--- src/rtl/wb_queue_if.sv ---
// Write-back queue bus: ALU/slow-unit results in, regfile write port and
// scoreboard status out. master = pipeline side, slave = wb_queue.
interface wb_queue_if #(
    parameter int DEPTH  = 4,
    parameter int DATA_W = 32
);
    localparam int CNT_W = $clog2(DEPTH) + 1;

    logic              alu_we;
    logic [4:0]        alu_wn;
    logic [DATA_W-1:0] alu_d;
    logic              slow_valid;
    logic [4:0]        slow_wn;
    logic [DATA_W-1:0] slow_d;
    logic              slow_ready;
    logic              iss_valid;
    logic [4:0]        iss_wn;
    logic [4:0]        rna;
    logic [4:0]        rnb;
    logic              busy_a;
    logic              busy_b;
    logic              stall_req;
    logic              wb_we;
    logic [4:0]        wb_wn;
    logic [DATA_W-1:0] wb_d;
    logic [CNT_W-1:0]  fifo_cnt;

    modport master (
        output alu_we, alu_wn, alu_d, slow_valid, slow_wn, slow_d,
               iss_valid, iss_wn, rna, rnb,
        input  slow_ready, busy_a, busy_b, stall_req, wb_we, wb_wn, wb_d, fifo_cnt
    );

    modport slave (
        input  alu_we, alu_wn, alu_d, slow_valid, slow_wn, slow_d,
               iss_valid, iss_wn, rna, rnb,
        output slow_ready, busy_a, busy_b, stall_req, wb_we, wb_wn, wb_d, fifo_cnt
    );
endinterface

--- src/rtl/wb_queue.sv ---
// Register-file write-back merger: ALU results win the port, slow results queue in
// an in-order FIFO, 32-bit pending scoreboard. Define WBQ_BYPASS_EN for empty-FIFO bypass.
module wb_queue #(
    parameter int DEPTH        = 4,
    parameter int STARVE_LIMIT = 4,
    parameter int DATA_W       = 32
) (
    input  logic      clk,
    input  logic      clrn,
    wb_queue_if.slave bus
);
    localparam int PTR_W = $clog2(DEPTH);
    localparam int CNT_W = PTR_W + 1;
    localparam int SC_W  = $clog2(STARVE_LIMIT + 1);

    function automatic logic [SC_W-1:0] sat_inc(input logic [SC_W-1:0] v);
        return (v == SC_W'(STARVE_LIMIT)) ? v : v + 1'b1;
    endfunction

    logic [4:0]        fifo_wn [DEPTH];
    logic [DATA_W-1:0] fifo_d  [DEPTH];
    logic [PTR_W-1:0]  rd_ptr, wr_ptr;
    logic [CNT_W-1:0]  cnt;
    logic [31:0]       pending, pending_nxt;
    logic [SC_W-1:0]   starve, starve_nxt;

    logic              vld_p1;
    logic [4:0]        wn_p1;
    logic [DATA_W-1:0] d_p1;
    logic              stall_p1;

    logic              alu_sel, empty, full, pop, push, byp, clr_en;
    logic [4:0]        clr_wn, head_wn;
    logic [DATA_W-1:0] head_d;

    assign head_wn = fifo_wn[rd_ptr];
    assign head_d  = fifo_d[rd_ptr];

    always_comb begin
        alu_sel = bus.alu_we && (bus.alu_wn != 5'd0);
        empty   = (cnt == '0);
        full    = (cnt == CNT_W'(DEPTH));
        pop     = !empty && !alu_sel;
`ifdef WBQ_BYPASS_EN
        byp     = bus.slow_valid && empty && !alu_sel;
`else
        byp     = 1'b0;
`endif
        push    = bus.slow_valid && !full && !byp;
        clr_en  = pop || byp;
        clr_wn  = pop ? head_wn : bus.slow_wn;

        // Clear first so a same-edge issue to the same register stays pending.
        pending_nxt = pending;
        if (clr_en)
            pending_nxt[clr_wn] = 1'b0;
        if (bus.iss_valid)
            pending_nxt[bus.iss_wn] = 1'b1;
        pending_nxt[0] = 1'b0;

        starve_nxt = (empty || pop) ? '0 : sat_inc(starve);
    end

    // Stage p1: write-port register, FIFO control, scoreboard, starvation
    always_ff @(posedge clk or negedge clrn) begin
        if (!clrn) begin
            vld_p1   <= 1'b0;
            wn_p1    <= '0;
            d_p1     <= '0;
            stall_p1 <= 1'b0;
            rd_ptr   <= '0;
            wr_ptr   <= '0;
            cnt      <= '0;
            pending  <= '0;
            starve   <= '0;
        end else begin
            if (alu_sel) begin
                vld_p1 <= 1'b1;
                wn_p1  <= bus.alu_wn;
                d_p1   <= bus.alu_d;
            end else if (pop) begin
                vld_p1 <= (head_wn != 5'd0);
                wn_p1  <= head_wn;
                d_p1   <= head_d;
            end else if (byp) begin
                vld_p1 <= (bus.slow_wn != 5'd0);
                wn_p1  <= bus.slow_wn;
                d_p1   <= bus.slow_d;
            end else begin
                vld_p1 <= 1'b0;
            end

            if (push)
                wr_ptr <= wr_ptr + 1'b1;
            if (pop)
                rd_ptr <= rd_ptr + 1'b1;
            cnt      <= cnt + CNT_W'(push) - CNT_W'(pop);
            pending  <= pending_nxt;
            starve   <= starve_nxt;
            stall_p1 <= (starve_nxt == SC_W'(STARVE_LIMIT));
        end
    end

    // FIFO payload storage carries no reset; occupancy is tracked by cnt.
    always_ff @(posedge clk) begin
        if (push) begin
            fifo_wn[wr_ptr] <= bus.slow_wn;
            fifo_d[wr_ptr]  <= bus.slow_d;
        end
    end

    assign bus.slow_ready = !full;
    assign bus.busy_a     = (bus.rna != 5'd0) && pending[bus.rna];
    assign bus.busy_b     = (bus.rnb != 5'd0) && pending[bus.rnb];
    assign bus.stall_req  = stall_p1;
    assign bus.wb_we      = vld_p1;
    assign bus.wb_wn      = wn_p1;
    assign bus.wb_d       = d_p1;
    assign bus.fifo_cnt   = cnt;
endmodule
--- src/flat_wrapper.sv ---
// flat-port wrapper written by rule: the top's interface ports become plain ports
module wb_queue_flat 
#(
    parameter int DEPTH        = 4,
    parameter int STARVE_LIMIT = 4,
    parameter int DATA_W       = 32
)
  (clk, clrn, bus_alu_we, bus_alu_wn, bus_alu_d, bus_slow_valid, bus_slow_wn, bus_slow_d, bus_iss_valid, bus_iss_wn, bus_rna, bus_rnb, bus_slow_ready, bus_busy_a, bus_busy_b, bus_stall_req, bus_wb_we, bus_wb_wn, bus_wb_d, bus_fifo_cnt);
  wb_queue_if #(.DEPTH(DEPTH), .DATA_W(DATA_W)) bus_i ();
  input  logic clk;
  input  logic clrn;
  input wire logic [$bits(bus_i.alu_we)-1:0] bus_alu_we;
  input wire logic [$bits(bus_i.alu_wn)-1:0] bus_alu_wn;
  input wire logic [$bits(bus_i.alu_d)-1:0] bus_alu_d;
  input wire logic [$bits(bus_i.slow_valid)-1:0] bus_slow_valid;
  input wire logic [$bits(bus_i.slow_wn)-1:0] bus_slow_wn;
  input wire logic [$bits(bus_i.slow_d)-1:0] bus_slow_d;
  input wire logic [$bits(bus_i.iss_valid)-1:0] bus_iss_valid;
  input wire logic [$bits(bus_i.iss_wn)-1:0] bus_iss_wn;
  input wire logic [$bits(bus_i.rna)-1:0] bus_rna;
  input wire logic [$bits(bus_i.rnb)-1:0] bus_rnb;
  output wire logic [$bits(bus_i.slow_ready)-1:0] bus_slow_ready;
  output wire logic [$bits(bus_i.busy_a)-1:0] bus_busy_a;
  output wire logic [$bits(bus_i.busy_b)-1:0] bus_busy_b;
  output wire logic [$bits(bus_i.stall_req)-1:0] bus_stall_req;
  output wire logic [$bits(bus_i.wb_we)-1:0] bus_wb_we;
  output wire logic [$bits(bus_i.wb_wn)-1:0] bus_wb_wn;
  output wire logic [$bits(bus_i.wb_d)-1:0] bus_wb_d;
  output wire logic [$bits(bus_i.fifo_cnt)-1:0] bus_fifo_cnt;
  assign bus_i.alu_we = bus_alu_we;
  assign bus_i.alu_wn = bus_alu_wn;
  assign bus_i.alu_d = bus_alu_d;
  assign bus_i.slow_valid = bus_slow_valid;
  assign bus_i.slow_wn = bus_slow_wn;
  assign bus_i.slow_d = bus_slow_d;
  assign bus_i.iss_valid = bus_iss_valid;
  assign bus_i.iss_wn = bus_iss_wn;
  assign bus_i.rna = bus_rna;
  assign bus_i.rnb = bus_rnb;
  assign bus_slow_ready = bus_i.slow_ready;
  assign bus_busy_a = bus_i.busy_a;
  assign bus_busy_b = bus_i.busy_b;
  assign bus_stall_req = bus_i.stall_req;
  assign bus_wb_we = bus_i.wb_we;
  assign bus_wb_wn = bus_i.wb_wn;
  assign bus_wb_d = bus_i.wb_d;
  assign bus_fifo_cnt = bus_i.fifo_cnt;
  wb_queue #(.DEPTH(DEPTH), .STARVE_LIMIT(STARVE_LIMIT), .DATA_W(DATA_W)) u_core (.clk(clk), .clrn(clrn), .bus(bus_i));
endmodule
--- config.mk ---
export PLATFORM = ihp-sg13g2
export DESIGN_NAME = wb_queue_flat
export DESIGN_NICKNAME = d
export VERILOG_FILES = /design/src/rtl/wb_queue_if.sv /design/src/rtl/wb_queue.sv /design/src/flat_wrapper.sv
export SDC_FILE = /design/constraint.sdc
export NUM_CORES = 1
export LEC_CHECK = 0
export BUFFER_PORTS_ARGS = -buffer_cell sg13g2_buf_4
export CELL_PAD_IN_SITES_DETAIL_PLACEMENT = 1
export CELL_PAD_IN_SITES_GLOBAL_PLACEMENT = 1
export CORE_MARGIN = 17
export CORE_UTILIZATION = 44
export DETAILED_ROUTE_END_ITERATION = 10
export MAX_ROUTING_LAYER = Metal4
export PLACE_DENSITY = 0.85
export RECOVER_POWER = 25
export REMOVE_ABC_BUFFERS = 1
export SLEW_MARGIN = 20
export SYNTH_ARGS = -nofsm -noshare
export SYNTH_HDL_FRONTEND = slang
export SYNTH_SLANG_ARGS = --single-unit
--- constraint.sdc ---
create_clock -name clk -period 1.3 [get_ports clk]
set_clock_uncertainty 0.05 [all_clocks]
set_input_delay 0.195 -clock clk [delete_from_list [all_inputs] [get_ports clk]]
set_output_delay 0.195 -clock clk [all_outputs]
set_load 0.05 [all_outputs]
# Word-level counts from Yosys, hierarchy flattened
# Memory sizes are Yosys's and may differ from the RTL's.
# Cells that the tools add are included.
# word_totals
ff_bits	80
mem_bits_rw	148
in_bits	94
out_inout_bits	45
mem_count	2
# op_classes
addsub	5
magnitude_cmp	6
eq_ne	3
muxes	21
bitwise	3
n_reduce_logical	17
# memory_table
name	depth	word_bits	read_ports	rd_clocked_by_memory_dff	wr	line_no	text
u_core.fifo_d	4	32	1	0	1	wb_queue.sv:21	logic [DATA_W-1:0] fifo_d [DEPTH];
u_core.fifo_wn	4	5	1	0	1	wb_queue.sv:20	logic [4:0] fifo_wn [DEPTH];
# op_table
operator	count
2-to-1 mux 32 bit	4
bitwise AND 32 bit	1
NOT 32 bit	1
OR 32 bit	1
< comparator 5 x 6 -> 1 bit, second input constant	4
nonzero test 5 bit	4
2-to-1 mux 5 bit	3
binary-select mux 1 bit (select 5 bit)	2
demux 1 bit (select 5 bit)	2
greater-or-equal comparator 5 x 1 -> 1 bit, second input constant	2
equality test 3 bit, second input constant	3
2-to-1 mux 1 bit	8
logical AND 1 bit	7
2-to-1 mux 3 bit	2
adder 2 x 1 -> 2 bit, second input constant	2
adder 3 x 1 -> 3 bit	1
adder 3 x 1 -> 3 bit, second input constant	1
logical NOT 1 bit	3
logical NOT 3 bit	1
subtractor 3 x 1 -> 3 bit	1
nonzero test 2 bit	1
logical OR 1 bit	1

# Logic depth before layout (Yosys ltp)
# logic_depth
depth_word	14
ltp_mapped	8
mapped_depth_nobuf	5

# Least setup slack after synthesis
# Ideal clock, no wire load.
# synth_path
path_type	input to output
startpoint	input port bus_rnb[1]
endpoint	output port bus_busy_b
arrival_time_ps	1252
slack_ps	-197
cell_stages	6
path_cell_list	buf_1 -> mux4_1 -> nor3_1 -> nor2_1 -> o21ai_1 -> nor3_1
# synth_between
elab_chain_len	3
# synth_lines
item	line_no	text
start, declared	flat_wrapper.sv:21	input wire logic [$bits(bus_i.rnb)-1:0] bus_rnb;
binary-select mux 1 bit (select 5 bit)	wb_queue.sv:114	assign bus.busy_b = (bus.rnb != 5'd0) && pending[bus.rnb];
2-to-1 mux 1 bit (implied by the code)	wb_queue.sv:114	
logical AND 1 bit (*)	wb_queue.sv:114	
end, declared	flat_wrapper.sv:24	output wire logic [$bits(bus_i.busy_b)-1:0] bus_busy_b;
# Mark *: on every way between the ends. The rest lies on a longest branch, timed or not. The select of a mux whose other input is x is not followed.

# Final worst setup path
# layout_path
startpoint	register u_core.rd_ptr[0]
endpoint	register u_core.pending[25]
# layout_between
elab_chain_len	11
# layout_lines
item	line_no	text
start, declared	wb_queue.sv:22	logic [PTR_W-1:0] rd_ptr, wr_ptr;
start signal, assigned	wb_queue.sv:96	rd_ptr <= rd_ptr + 1'b1;
memory read (4 x 5 bit) (*)	n/a	
2-to-1 mux 5 bit (*)	wb_queue.sv:51	clr_wn = pop ? head_wn : bus.slow_wn;
< comparator 5 x 6 -> 1 bit (implied by the code) / greater-or-equal comparator 5 x 1 -> 1 bit (equally long branches)	wb_queue.sv:56	pending_nxt[clr_wn] = 1'b0;
logical AND 1 bit (implied by the code)	wb_queue.sv:56	
2-to-1 mux 1 bit (implied by the code)	wb_queue.sv:56	
demux 1 bit (select 5 bit) (*)	wb_queue.sv:56	
NOT 32 bit (no line) (*)	n/a	
bitwise AND 32 bit (no line) (*)	n/a	
2-to-1 mux 32 bit (*)	wb_queue.sv:55	if (clr_en)
OR 32 bit (no line)	n/a	
2-to-1 mux 32 bit (*)	wb_queue.sv:57	if (bus.iss_valid)
via u_core.pending_nxt[25]	wb_queue.sv:24	logic [31:0] pending, pending_nxt;
end signal, assigned	wb_queue.sv:98	pending <= pending_nxt;
end, declared	wb_queue.sv:24	
# Mark *: on every way through the listed nets, which the timed path passes. The rest lies on a longest branch.
# A chain may end at the register's enable or synchronous reset.

==> results.tsv <==
stage	metric	value	unit
detailed_routing	dr_wl_metal3	17500	um
synth	syn-cell-area	0.0197	mm^2
clock_tree	clk_pin_slew_worst_paths	20	ps
clock_tree	numCtsBuffers	38	
layout	fin_util	0.594	
grt	grt_usage	0.127	
placed_design	gp_congestion	0.642	
setup_path	endpoint_kind	register	
detailed_routing	dr.pass1.iters	4	
grt	grt_pass1_wl	64300	um
layout	stdcell_area	0.0260	mm^2
power	leakage	1210	nW
timing	final-hold-violation-count	0	
power	powerDensity	1270	mW/mm^2
setup_path	cp_top_family	simple AND/OR/NAND/NOR gates	
hold_path	hold_class	input port to register	
layout	final_cell_mix	dfrbpq_1, buf_4, mux2_1	
grt	grt_start_max_net_pins	9	
detailed_routing	wl_metal4	1110	um
detailed_routing	drt-total-wl	43500	um
status	status	finished with violations	
timing	finalSetupViolCount	24	
setup_path	cpMostUsedCell	o21ai_1	
setup_path	cp_max_fo	5	
timing	tns	-585	ps
timing	drv_fanout	0	
detailed_routing	vias_per_cell	6.17	
power	vdd_drop_max	21.5	mV
timing	rsz0062_at_grt	true	
layout	n_antenna_cell	0	
die	core	0.0438	mm^2
setup_path	r2r_setup_slack	-80	ps
clock_tree	clock_latency	290	ps
placed_design	dp_slack	-118	ps
timing	period_needed	1380	ps
setup_path	path_cells	buf_8, mux4_1, and2_1, nand4_1, buf_2, o21ai_1, o21ai_1	
placed_design	port_buffers	138	
die	rows	55	
detailed_routing	ant_nets	0	
detailed_routing	drt-metal2-wl	24900	um
detailed_routing	drt_iter0_drc	480	
setup_path	cp_data_arrival_time	1490	ps
layout	nets	1380	
synth	avgSynthCellArea	23.4	um^2
grt	antenna_found_initial	0	
grt	grt_pass1_vias	8530	
layout	final_common_cell	dfrbpq_1	
setup_path	cp-start-kind	register	
die	tapCellCount	0	
synth	ys_seq_elements	228	
clock_tree	clkSinkCount	228	
detailed_routing	drc	0	
die	die_area	0.0602	mm^2
die	chipHeight	245	um
synth	yosys_warnings	1	
layout	area_growth	32.5	%
setup_path	worst-setup-path-type	register to register	
placed_design	placed_area	0.0235	mm^2
detailed_routing	wl_per_cell	33.8	um
timing	worst_slew_pin_slew	283	ps
clock_tree	h-tree-depth	3	
job	drv_cap	0	
setup_path	worst-path-buf-inv	2	
layout	drive_above_1_share	0.236	
timing	slew_headroom	0.887	
die	ios	139	
timing	drv_slew	0	
clock_tree	tritoncts	built	
synth	ys_seq_area_frac	0.568	
clock_tree	clockRootBuffer	buf_8	
detailed_routing	routed.top_layer	Metal4	
layout	nFillCells	2547	
timing	fin_ws	-82.2	ps
setup_path	crit_path_max_incr_delay	260	ps
synth	synth_cells	840	
grt	grt_overflow	0	
setup_path	critPathRequiredTime	1410	ps
timing	fin_crit_sh	1.06	
die	fp.dieW	245	um
timing	fmax	723	MHz
power	p_total	33.2	mW
status	violations	setup timing	
placed_design	post-dp-hpwl	30900	um
detailed_routing	vias	7949	
clock_tree	clock_path_buffers	3	
setup_path	cp_slowest_cell	mux4_1	
synth	synth_cell_types	33	
die	start_util	0.449	
## flip-flops by register name, indices dropped and copies added (netlist names)
register / cells
u_core.bus.fifo_cnt: 3
u_core.bus.stall_req: 1
u_core.bus.wb_d: 32
u_core.bus.wb_we: 1
u_core.bus.wb_wn: 5
u_core.fifo_d: 128
u_core.fifo_wn: 20
u_core.pending: 31
u_core.rd_ptr: 2
u_core.starve: 3
u_core.wr_ptr: 2
## cell families after synthesis
logic type	Yosys count	synth area share
buffers and inverters	81	0.0403
muxes	204	0.240
other	1	0.000369
DFF	228	0.568
xor gates and xnor gates	7	0.00517
and+or+nand+nor	170	0.0762
AOI/OAI and AO/OA	149	0.0696
## final timing paths
kind,end,startpoint,depth (start not counted)
worst max-delay path,u_core.pending[25],u_core.rd_ptr[0],7
worst min-delay path,u_core.bus.wb_d[20],bus_alu_d[20],3
worst max register to register,u_core.pending[25],u_core.rd_ptr[0],7
worst min register to register,u_core.pending[12],u_core.pending[12],2
max in group asynchronous,u_core.bus.wb_d[7],clrn,3
min in group asynchronous,u_core.bus.wb_d[10],clrn,1
## through the flow
stage          std cells  hold slack [ps]
6_report            1288             22.0
5_1_grt             1288             1.65
4_1_cts             1259             1.96
3_5_place_dp        1192              249
3_3_place_gp        1192              242
2_1_floorplan        920              227
## area by class of cell
class	instances	area, um^2	share of cell area
Multi-Input combinational cell	530	7780	0.299
Timing Repair Buffer	326	4210	0.162
Clock buffer	41	1660	0.0639
Inverter	14	79.8	0.00307
Tie cell	148	1070	0.0412
Clock inverter	1	10.9	0.000418
Sequential cell	228	11200	0.431
## report_power, final
part	internal (mW)	total, mW	switching (mW)
clock	4.08	6.19	2.11
sequential	14.3	15.8	1.48
combinational	6.21	11.2	4.98
## layer usage
layer   vias up  track usage
Metal1     4036            -
Metal2     3756        0.239
Metal3      157        0.135
Metal4        0      0.00346
Metal5        -            -
## worst reg2reg max path: stages (launching register included)
cell      delay, ps
dfrbpq_2        200
buf_8            90
mux4_1          260
and2_1          130
nand4_1         160
buf_2           140
o21ai_1         150
o21ai_1          80
## cells in the mapped netlist (all sizes together)
master | n | area (um^2)
nor2 | 18 | 134
nor3 | 14 | 127
nor4 | 6 | 65.3
nand2b | 6 | 59.9
inv | 14 | 78.0
mux2 | 153 | 2780
xor2 | 2 | 29.0
tiehi | 1 | 7.26
o21ai | 105 | 953
mux4 | 51 | 1940
nor2b | 45 | 423
a21o | 1 | 12.7
buf | 67 | 715
and4 | 1 | 14.5
and2 | 4 | 36.3
dfrbpq | 228 | 11200
nand3b | 5 | 63.5
xnor2 | 5 | 72.6
nand2 | 49 | 356
or2 | 3 | 27.2
a21oi | 39 | 359
nand4 | 11 | 120
nand3 | 8 | 72.6
a22oi | 4 | 43.4
## repair_timing
action,CTS,global route
pin swaps,16,32
endpoints found under the setup margin,93,139
hold buffers,14,1
gates resized for setup,43,32
endpoints found under the hold margin,14,1
setup buffers,11,29
Power figures use the tool's default switching activity.
